`src/rtl/sum_collector_if.sv`:
```
// Handshake bundle between the adder stage, the sum collector and its consumer.
interface sum_collector_if #(
  parameter int DW = 3,
  parameter int AW = 5,
  parameter int CW = 3
);
  logic [DW-1:0] sum_in;
  logic          sum_valid;
  logic          sum_ready;
  logic          flush;
  logic [AW-1:0] total_out;
  logic [CW-1:0] count_out;
  logic          ovf_out;
  logic          total_valid;
  logic          total_ready;

  modport master (
    output sum_in, sum_valid, flush, total_ready,
    input  sum_ready, total_out, count_out, ovf_out, total_valid
  );

  modport slave (
    input  sum_in, sum_valid, flush, total_ready,
    output sum_ready, total_out, count_out, ovf_out, total_valid
  );
endinterface

```
`src/rtl/sum_collector.sv`:
```
// Accumulates N sum beats (or a flushed partial group) into one total with
// beat count and sticky overflow, held on a valid/ready output until taken.
module sum_collector #(
  parameter int DW = 3,
  parameter int N  = 4,
  parameter int AW = 5,
  parameter int CW = 3
) (
  input  logic            iclk,
  input  logic            irst,
  sum_collector_if.slave  bus
);

  typedef enum logic {ACCUM, HOLD} state_t;

  state_t        state;
  logic [AW-1:0] acc;
  logic [CW-1:0] cnt;
  logic          ovf_acc;
  logic          accept;
  logic [AW:0]   sum_ext;
  logic [AW:0]   nxt;
  logic [CW-1:0] emit_cnt;

  assign bus.sum_ready = (state == ACCUM) && !irst;
  assign accept        = bus.sum_valid && bus.sum_ready;
  assign sum_ext       = {{(AW + 1 - DW){1'b0}}, bus.sum_in};

  always_comb begin
    nxt      = {1'b0, acc};
    emit_cnt = cnt;
    if (accept) begin
      nxt      = {1'b0, acc} + sum_ext;
      emit_cnt = cnt + CW'(1);
    end
  end

  always_ff @(posedge iclk or posedge irst) begin
    if (irst) begin
      state           <= ACCUM;
      acc             <= '0;
      cnt             <= '0;
      ovf_acc         <= 1'b0;
      bus.total_out   <= '0;
      bus.count_out   <= '0;
      bus.ovf_out     <= 1'b0;
      bus.total_valid <= 1'b0;
    end else begin
      case (state)
        ACCUM: begin
          // A completing beat and a flush share one emit path; emit_cnt
          // already includes any beat taken this cycle.
          if ((accept && cnt == CW'(N - 1)) || (bus.flush && (cnt != '0 || accept))) begin
            bus.total_out   <= nxt[AW-1:0];
            bus.count_out   <= emit_cnt;
            bus.ovf_out     <= ovf_acc | nxt[AW];
            bus.total_valid <= 1'b1;
            acc             <= '0;
            cnt             <= '0;
            ovf_acc         <= 1'b0;
            state           <= HOLD;
          end else if (accept) begin
            acc     <= nxt[AW-1:0];
            cnt     <= emit_cnt;
            ovf_acc <= ovf_acc | nxt[AW];
          end
        end
        HOLD: begin
          if (bus.total_ready) begin
            bus.total_valid <= 1'b0;
            state           <= ACCUM;
          end
        end
        default: state <= ACCUM;
      endcase
    end
  end

endmodule

```
`src/flat_wrapper.sv`:
```
// flat-port wrapper written by rule: the top's interface ports become plain ports
module sum_collector_flat 
#(
  parameter int DW = 3,
  parameter int N  = 4,
  parameter int AW = 5,
  parameter int CW = 3
)
  (iclk, irst, bus_sum_in, bus_sum_valid, bus_flush, bus_total_ready, bus_sum_ready, bus_total_out, bus_count_out, bus_ovf_out, bus_total_valid);
  sum_collector_if #(.DW(DW), .AW(AW), .CW(CW)) bus_i ();
  input  logic iclk;
  input  logic irst;
  input wire logic [$bits(bus_i.sum_in)-1:0] bus_sum_in;
  input wire logic [$bits(bus_i.sum_valid)-1:0] bus_sum_valid;
  input wire logic [$bits(bus_i.flush)-1:0] bus_flush;
  input wire logic [$bits(bus_i.total_ready)-1:0] bus_total_ready;
  output wire logic [$bits(bus_i.sum_ready)-1:0] bus_sum_ready;
  output wire logic [$bits(bus_i.total_out)-1:0] bus_total_out;
  output wire logic [$bits(bus_i.count_out)-1:0] bus_count_out;
  output wire logic [$bits(bus_i.ovf_out)-1:0] bus_ovf_out;
  output wire logic [$bits(bus_i.total_valid)-1:0] bus_total_valid;
  assign bus_i.sum_in = bus_sum_in;
  assign bus_i.sum_valid = bus_sum_valid;
  assign bus_i.flush = bus_flush;
  assign bus_i.total_ready = bus_total_ready;
  assign bus_sum_ready = bus_i.sum_ready;
  assign bus_total_out = bus_i.total_out;
  assign bus_count_out = bus_i.count_out;
  assign bus_ovf_out = bus_i.ovf_out;
  assign bus_total_valid = bus_i.total_valid;
  sum_collector #(.DW(DW), .N(N), .AW(AW), .CW(CW)) u_core (.iclk(iclk), .irst(irst), .bus(bus_i));
endmodule
```
`config.mk`:
```
export PLATFORM = asap7
export DESIGN_NAME = sum_collector_flat
export DESIGN_NICKNAME = d
export VERILOG_FILES = /design/src/rtl/sum_collector_if.sv /design/src/rtl/sum_collector.sv /design/src/flat_wrapper.sv
export SDC_FILE = /design/constraint.sdc
export NUM_CORES = 1
export LEC_CHECK = 0
export BUFFER_PORTS_ARGS = -buffer_cell BUFx2_ASAP7_75t_R
export CAP_MARGIN = 20
export CELL_PAD_IN_SITES_DETAIL_PLACEMENT = 1
export CELL_PAD_IN_SITES_GLOBAL_PLACEMENT = 1
export CORE_ASPECT_RATIO = 2
export CORE_MARGIN = 2
export CORE_UTILIZATION = 41
export CORNER = TC
export DETAILED_ROUTE_END_ITERATION = 12
export PLACE_DENSITY_LB_ADDON = 0.1
export SLEW_MARGIN = 15
export SYNTH_ARGS = -nofsm -noshare
export SYNTH_HDL_FRONTEND = slang
export SYNTH_SLANG_ARGS = --single-unit
```
`constraint.sdc`:
```
# times in ps, capacitances in fF
create_clock -name iclk -period 250 [get_ports iclk]
set_input_delay 50 -clock iclk [delete_from_list [all_inputs] [get_ports iclk]]
set_output_delay 50 -clock iclk [all_outputs]
set_load 3 [all_outputs]
```
==> impl_metrics.tcl, run 1 <==
set metrics [dict create \
    status "finished, violations left" \
    violations "negative setup slack" \
    syn_to_final_growth_pct 37.1 \
    rows 33 \
    worst_slack_ps -4.28 \
    wl_m4_um 21 \
    drive_gt1_share_pct 42.3 \
    dieArea_um2 113 \
    whs_endpoint "u_core.state" \
    crit_chain "OA211x2, OR5x1, OAI21x1, OA21x2" \
    synth_seq_area_share_pct 44.0 \
    synthFlopType "DFFASRHQNx1" \
    syn_inst 124 \
    cap_viol_max_count 0 \
    hold_start "bus_total_ready" \
    maxSlewViolCount 0 \
    worstReg2RegEnd "u_core.bus.ovf_out" \
    hold_viol 0 \
    grt_overflow 0 \
    clock_path_buffers 2 \
    holdCritPathClass "in2reg" \
    grt.total_usage_pct 4.50 \
    syn_area_per_cell_um2 0.139 \
    critPathLaunchType "flop" \
    io_buffers 18 \
    tns_ps -11.2 \
    totalWireLength_um 408 \
    cts_num_sinks 20 \
    grt_pass1_wl_um 672 \
    core_area_um2 39.9 \
    final_cells 248 \
    routabilityCongestion 0.523 \
    synth_area_leader_cell "DFFASRHQNx1" \
    critPathMaxStageDelay_ps 82 \
    fin_crit_ps 254 \
    slew_headroom_pct 82.9 \
    finalSetupViolCount 4 \
    critical_path.slowest_cell "DFFASRHQNx1" \
    power_leakage_nw 17.6 \
    wl_per_cell_um 1.65 \
    wl_m3_um 235 \
    vdd_ir_drop_max_mv 5.43 \
    dieHeight_um 13.2 \
    hpwl_um 327 \
    yosys_register_bits 20 \
    reg2reg_slack_ps -4 \
    synthDistinctLibCells 33 \
    holdBufCountCts 0 \
    timing.final.crit_share_pct 102 \
    fin_nets 192 \
    boundaryPins 19 \
    synth.top_cell.area_share_pct 44.0 \
    postSynth.asyncResetShare_pct 100 \
    numCtsBuffers 3 \
    reg2reg_depth 4 \
    cts-htree-levels 1 \
    p_total_mw 0.451 \
    worst_slew_pin_slew_ps 54.7 \
    ant_nets 0 \
    diodes 0 \
    mostFrequentLayoutCells "BUFx2 (20), DFFASRHQNx1 (20), TIEHIx1 (20)" \
    m2_length_um 139 \
    drtIter0Drc 8 \
    whs_ps 11.4 \
    hold_depth 2 \
    rr_startpoint "u_core.acc[1]" \
    power_density_nw_per_um2 19100 \
    grt_max_degree 12 \
    die_w_um 8.58 \
    start_util_pct 43.2 \
    path_max_fanout 4 \
    ctsRootBufferMaster "BUFx2" \
    avgViaCountPerCell 5.20 \
    syn_area_um2 17.2 \
    dr.pass1.iters 4 \
    route.detailed.drc 0 \
    rsz0062_at_grt "true" \
    fill_cells 312 \
    critPathArrivalTime_ps 286 \
    ys_top_cells_by_area "DFFASRHQNx1 (44%), AO21x1 (7.6%), AND2x2 (5.6%)" \
    max_freq_mhz 3930 \
    tritoncts "done" \
    path_class "reg2reg" \
    yosysWarningCount 1 \
    grt_pass1_vias 1338 \
    crit_path_end_kind "flop" \
    skew_ps 4.22 \
    clock_latency_ps 47 \
    worstPathRequired_ps 281 \
    placedCellCount 239 \
    via_count 1290 \
    clkTransAtPathRegs_ps 34 \
    place_ws_ps -2.91 \
]
critical path: cells and delay by family, from the launching register on:
kind / cells / cell delay (ps)
flops: 1 / 82
simple gates: 1 / 60
compound gates: 3 / 96
layer usage:
metal | global-route usage, % | vias to the layer above | part of all wire [%]
M7 | 0 | - | 0
M1 | - | 502 | -
M3 | 10.5 | 45 | 58
M5 | 1.64 | 0 | 2.9
M6 | 0 | 0 | 0
M4 | 1.16 | 11 | 5.1
M2 | 8.14 | 732 | 34
layout make-up:
type	instances	area, µm²	area share [%]
Multi-Input combinational cell	77	8.51	36.0
Tap cell	66	1.92	8.15
Clock buffer	4	0.394	1.67
Sequential cell	20	7.58	32.1
Tie cell	20	0.875	3.70
Inverter	23	1.08	4.57
Timing Repair Buffer	38	3.25	13.8
timing repair:
| item | 4_1_cts | 5_1_grt |
|---|---|---|
| setup endpoints to repair | 11 | 12 |
| pin swaps | 10 | 9 |
| setup buffers | 5 | 0 |
| gates resized for setup | 6 | 5 |
flip-flops by register name (all words and copies together), names as in the netlist:
register and flops:
u_core.bus.count_out 3, u_core.state 1, u_core.bus.total_valid 1, u_core.bus.total_out 5, u_core.bus.ovf_out 1, u_core.acc 5, u_core.ovf_acc 1, u_core.cnt 3
power breakdown:
part	total [mW]	switching, mW	leakage (nW)	internal (mW)
Combinational	0.261	0.128	14.1	0.133
Sequential	0.136	0.0244	3.06	0.112
Clock	0.0546	0.0288	0.443	0.0258
worst max-delay path by stage:
stage	slack [ps]	to	from
final	-4	u_core.bus.ovf_out	u_core.acc[1]
after global routing	-15	u_core.bus.total_out[2]	u_core.acc[0]
after CTS	-4	u_core.ovf_acc	u_core.acc[1]
after detailed placement	-3	u_core.bus.total_out[2]	u_core.acc[0]
after global placement	3	u_core.bus.total_out[4]	u_core.acc[1]
after floorplan	-3	u_core.bus.ovf_out	u_core.state
cell families (layout without fill, tap and decap cells):
logic type,count (synthesis),after routing,synth area share [%]
XOR/XNOR,5,5,4.74
buffers and inverters,26,65,8.63
AND/OR/NAND/NOR,36,36,19.8
adder cells (fa/ha/maj),1,1,1.18
AO/OA/AOI/OAI,35,35,21.4
other,1,20,0.254
flip-flops,20,20,44.0
through the flow:
stage,cell area (µm²),utilization (%)
global placement,22.2,55.7
finish,23.6,59.1
CTS,23.3,58.3
detailed placement,22.2,55.7
floorplan,18.1,-
global route,23.6,59.1
cells in the mapped netlist, types with 2 or more instances:
library cell	count
OA21x2	5
XNOR2x2	3
AO21x1	15
OR3x1	4
NAND2x1	3
BUFx6f	3
OAI21x1	6
AND2x2	11
AND3x1	6
AOI21x1	2
NOR2x1	4
DFFASRHQNx1	20
INVx1	21
AND4x1	2
(Power assumes the default switching activity.)
==> run 2: changes to the inputs <==
--- a/config.mk
+++ b/config.mk
@@ -10,9 +10,10 @@
 export CELL_PAD_IN_SITES_DETAIL_PLACEMENT = 1
 export CELL_PAD_IN_SITES_GLOBAL_PLACEMENT = 1
-export CORE_ASPECT_RATIO = 2
+export CORE_ASPECT_RATIO = 1.25
 export CORE_MARGIN = 2
 export CORE_UTILIZATION = 41
 export CORNER = TC
 export DETAILED_ROUTE_END_ITERATION = 12
+export GPL_ROUTABILITY_DRIVEN = 0
 export PLACE_DENSITY_LB_ADDON = 0.1
 export SLEW_MARGIN = 15
==> constraint.sdc (replaced) <==
# times in ps, capacitances in fF
create_clock -name iclk -period 250 [get_ports iclk]
set_input_delay 37.5 -clock iclk [delete_from_list [all_inputs] [get_ports iclk]]
set_output_delay 37.5 -clock iclk [all_outputs]
set_load 3 [all_outputs]
==> impl_metrics.tcl, run 2 (synthesized netlist as in run 1, its figures left out) <==
set metrics [dict create \
    cp_top_family "simple AND/OR/NAND/NOR gates" \
    holdCritPathClass "in2async" \
    clock_path_buffers 2 \
    grt_pass1_vias 1327 \
    path_class "reg2reg" \
    timing.final.crit_share_pct 103 \
    rsz0062_at_grt "true" \
    critical_path.slowest_cell "DFFASRHQNx1" \
    fin_nets 191 \
    rows 26 \
    power_density_nw_per_um2 18700 \
    io_buffers 18 \
    ctsRootBufferMaster "BUFx2" \
    worstPathRequired_ps 280 \
    drtIter0Drc 34 \
    wl_per_cell_um 1.60 \
    core_area_um2 40.2 \
    tritoncts "done" \
    grt_max_degree 13 \
    cap_viol_max_count 0 \
    mostFrequentLayoutCells "BUFx2 (22), DFFASRHQNx1 (20), TIEHIx1 (20)" \
    cts-htree-levels 1 \
    hold_viol 0 \
    drive_gt1_share_pct 40.0 \
    vdd_ir_drop_max_mv 6.74 \
    final_common_cell "BUFx2" \
    grt_overflow 0 \
    totalWireLength_um 371 \
    slew_headroom_pct 76.9 \
    p_clk_share_pct 9.3 \
    crit_buf_inv 1 \
    post-route-cell-area_um2 22.7 \
    dr.pass1.iters 4 \
    fin_crit_ps 258 \
    crit_path_end_kind "flop" \
    top_regs "u_core.acc: 5 flops, u_core.bus.total_out: 5 flops" \
    dieArea_um2 110 \
    route.detailed.drc 0 \
    avgViaCountPerCell 5.45 \
    grt.total_usage_pct 4.31 \
    syn_to_final_growth_pct 31.8 \
    critPathMaxStageDelay_ps 82 \
    clkTransAtPathRegs_ps 33 \
    maxSlewViolCount 0 \
    violations "negative setup slack" \
    p_int_mw 0.251 \
    power_switching_share_pct 40.9 \
    critPathArrivalTime_ps 288 \
    hpwl_um 307 \
    ant_nets 0 \
    diodes 0 \
    worst_slew_pin_slew_ps 73.9 \
    status "finished, violations left" \
    power_switching_mw 0.173 \
    dieHeight_um 11.2 \
    critPathLaunchType "flop" \
    max_freq_mhz 3880 \
    placed_area_um2 21.9 \
    worst_slack_ps -7.74 \
    cts_num_sinks 20 \
    tns_ps -21.8 \
    finalSetupViolCount 6 \
    via_count 1265 \
    seq_power_share_pct 31.6 \
    power_leakage_nw 17.2 \
    crit_chain "INVx3, OR3x2, OR5x1, OAI21x1, OA21x2" \
    die_w_um 9.80 \
    start_util_pct 42.9 \
    crit_cells 5 \
    numCtsBuffers 3 \
    grt_pass1_wl_um 613 \
    place_ws_ps -1.22 \
    clock_latency_ps 46 \
    boundaryPins 19 \
    path_max_fanout 6 \
    skew_ps 4.54 \
    combPwrFrac_pct 59.0 \
    reg2reg_depth 5 \
]
==> run 2: cell types whose count changed in the layout (fill, tap and decap cells not counted) <==
| cell | delta |
|---|---|
| BUFx8 | -1 |
| BUFx6f | -1 |
| NOR2x2 | -1 |
| NOR3x1 | +1 |
| BUFx2 | +2 |
| AO21x2 | -1 |
| BUFx3 | -2 |
| AND2x2 | -1 |
| NOR2x1 | +1 |
| AO21x1 | +1 |
| NOR3x2 | -1 |
| AND2x4 | +1 |
==> run 2: final cells by class <==
cell class | instances | area (µm²)
tap | 52 | 1.52
timing repair buffer | 37 | 3.08
clock buffer | 3 | 0.219
tie | 20 | 0.875
multi-input combinational | 77 | 8.37
fill | 308 | 17.5
sequential | 20 | 7.58
inverter | 23 | 1.08
==> run 2: timing repair <==
action                                 in CTS  in global routing
setup buffers                               0                  2
cloned                                      0                  0
endpoints found under the hold margin       2                  0
pin swaps                                   7                  6
resized for setup                           2                  5
hold buffers                                1                  0
setup endpoints to repair                  10                 12
==> run 2: worst reg2reg max path, stage delays in order, from the launching register on <==
cell and delay [ps]:
DFFASRHQNx1 82, INVx3 12, OR3x2 44, OR5x1 59, OAI21x1 20, OA21x2 25
==> run 2: worst paths after layout <==
check                                          end                     from  slack, ps
hold reg to reg            u_core.bus.count_out[1]  u_core.bus.count_out[1]         55
setup / recovery                u_core.bus.ovf_out             u_core.state         -8
hold / removal                       u_core.cnt[2]                     irst         10
max in group asynchronous       u_core.bus.ovf_out                     irst        217
setup reg to reg                u_core.bus.ovf_out             u_core.state         -8
min in group iclk                     u_core.state          bus_total_ready         13
==> run 2: power by group through the flow <==
| stage | Clock (mW) | Sequential, mW | Combinational, mW |
|---|---|---|---|
| after floorplan | 0 | 0.138 | 0.169 |
| after global placement | 0 | 0.135 | 0.234 |
| after detailed placement | 0 | 0.136 | 0.237 |
| after CTS | 0.0412 | 0.133 | 0.239 |
| after global routing | 0.0444 | 0.136 | 0.262 |
| final | 0.0396 | 0.134 | 0.250 |
==> run 2: stage by stage <==
stage	utilization [%]	power (mW)	instances	hold WS (ps)
finish	56.5	0.424	232	9.81
global route	56.5	0.443	232	7.12
CTS	55.4	0.414	230	8.83
detailed placement	54.6	0.373	226	54.1
global placement	54.6	0.368	226	53.5
floorplan	-	0.306	143	33.9
==> run 2: per-layer routing <==
metal | up-vias | wire length [µm] | track usage (%)
M1 | 499 | - | -
M2 | 714 | 142 | 8.42
M3 | 42 | 193 | 9.55
M4 | 10 | 27 | 1.62
M5 | 0 | 7 | 1.17
M6 | 0 | 0 | 0
M7 | - | 0 | 0
==> run 3: changes to the inputs <==
Settings changed: CORE_UTILIZATION 41 to 40.
==> impl_metrics.tcl, run 3 (synthesized netlist as in run 1, its figures left out) <==
set metrics [dict create \
    worst_slack_ps -5.54 \
    cp-startpoint "u_core.state" \
    holdCritPathClass "in2reg" \
    wl_per_cell_um 1.56 \
    place_ws_ps -3.29 \
    grtUsagem4_pct 1.76 \
    m2_length_um 132 \
    hold_viol 0 \
    clkTransAtPathRegs_ps 33 \
    fin_crit_ps 256 \
    power_leakage_nw 17.4 \
    avgViaCountPerCell 5.30 \
    fill_cells 325 \
    dr.pass1.iters 4 \
    cts_num_sinks 20 \
    tritoncts "done" \
    io_buffers 18 \
    multi_input_area_um2 8.19 \
    mostFrequentLayoutCells "BUFx2 (24), BUFx3 (22), DFFASRHQNx1 (20), TIEHIx1 (20), INVx1 (19)" \
    worstPathRequired_ps 283 \
    grt_pass1_wl_um 608 \
    timing.final.crit_share_pct 102 \
    grt.total_usage_pct 4.17 \
    finalSetupViolCount 5 \
    skew_ps 4.84 \
    cap_viol_max_count 0 \
    path_max_fanout 7 \
    use_m2_pct 7.95 \
    m3_usage_pct 9.29 \
    drive_gt1_share_pct 41.7 \
    final_cells 239 \
    grt_pass1_vias 1303 \
    hpwl_um 294 \
    via_count 1267 \
    grt_max_degree 19 \
    cts-htree-levels 1 \
    die_w_um 9.87 \
    violations "negative setup slack" \
    critPathLaunchType "flop" \
    rsz0062_at_grt "true" \
    status "finished, violations left" \
    route.detailed.drc 0 \
    reg2reg_slack_ps -6 \
    grt_overflow 0 \
    fin_nets 198 \
    wl_m3_um 203 \
    numCtsBuffers 3 \
    critPathArrivalTime_ps 288 \
    rows 26 \
    totalWireLength_um 373 \
    maxSlewViolCount 0 \
    rr_startpoint "u_core.state" \
    p_total_mw 0.434 \
    top_usage_layer "M3" \
    ctsRootBufferMaster "BUFx2" \
    path_class "reg2reg" \
    hold_start "bus_total_ready" \
    top_regs "u_core.acc: 5 flops, u_core.bus.total_out: 5 flops" \
    slew_headroom_pct 77.5 \
    core_area_um2 40.6 \
    final_common_cell "BUFx2" \
    dieArea_um2 112 \
    vdd_ir_drop_max_mv 7.01 \
    crit_path_end_kind "flop" \
    start_util_pct 42.5 \
    drtIter0Drc 20 \
    power_density_nw_per_um2 18800 \
    ant_nets 0 \
    dieHeight_um 11.3 \
    max_freq_mhz 3910 \
    placedCellCount 225 \
    clock_path_buffers 2 \
    clock_latency_ps 47 \
    seqCellArea_um2 7.58 \
    wl_m4_um 28 \
    worst_slew_pin_slew_ps 72.0 \
    diodes 0 \
    syn_to_final_growth_pct 33.8 \
    boundaryPins 19 \
]
==> run 3: changes by cell type in the layout (fill, tap and decap cells not counted) <==
cell,change
BUFx6f,-1
AND2x4,-2
BUFx3,+6
BUFx2,+2
AND2x2,+2
NAND2x2,-1
NAND2x1,+1
==> run 3: critical path, stage by stage (launching register included) <==
cell and delay [ps]:
DFFASRHQNx1 81, INVx3 12, OR3x2 45, OR5x1 59, OAI21x1 20, OA21x2 25
==> run 3: path summary, 6_finish.rpt <==
check,endpoint,cells after the start
max in group asynchronous,u_core.bus.count_out[1],5
worst max-delay path,u_core.ovf_acc,5
worst min-delay path,u_core.state,3
min in group asynchronous,u_core.state,4
worst max register to register,u_core.ovf_acc,5
worst min register to register,u_core.bus.count_out[1],1
==> run 3: stage by stage <==
| stage | util [%] | hold WS, ps | instance area, µm² | setup TNS (ps) |
|---|---|---|---|---|
| floorplan | - | 33.9 | 18.1 | -7.02 |
| global placement | 53.7 | 42.6 | 21.8 | 0 |
| detailed placement | 53.7 | 42.8 | 21.8 | -5.75 |
| CTS | 55.5 | 1.88 | 22.5 | -25.6 |
| global route | 56.9 | 7.73 | 23.1 | -105 |
| finish | 56.9 | 12.2 | 23.1 | -15.6 |
==> run 3: layout make-up <==
class / count / area share, %
tie: 20 / 3.79
clock buffer: 3 / 0.948
timing repair buffer: 44 / 15.6
sequential: 20 / 32.9
tap: 52 / 6.57
inverter: 23 / 4.68
multi-input combinational: 77 / 35.5
==> run 3: metal layers <==
layer | up-vias | share of wire, %
M1 | 514 | -
M2 | 709 | 35
M3 | 34 | 54
M4 | 10 | 7.5
M5 | 0 | 2.1
M6 | 0 | 0
M7 | - | 0
==> run 3: power by group <==
part           leakage [nW]  internal [mW]  switching [mW]
Clock                 0.205         0.0126          0.0293
Sequential             3.06          0.112          0.0226
Combinational          14.2          0.135           0.123
Total                  17.4          0.259           0.175
==> run 3: what timing repair did <==
action	in CTS	in global routing
setup buffers	4	4
hold endpoints to repair	4	2
pin swaps	7	8
endpoints found under the setup margin	10	12
hold buffers	2	1
gates resized for setup	2	2
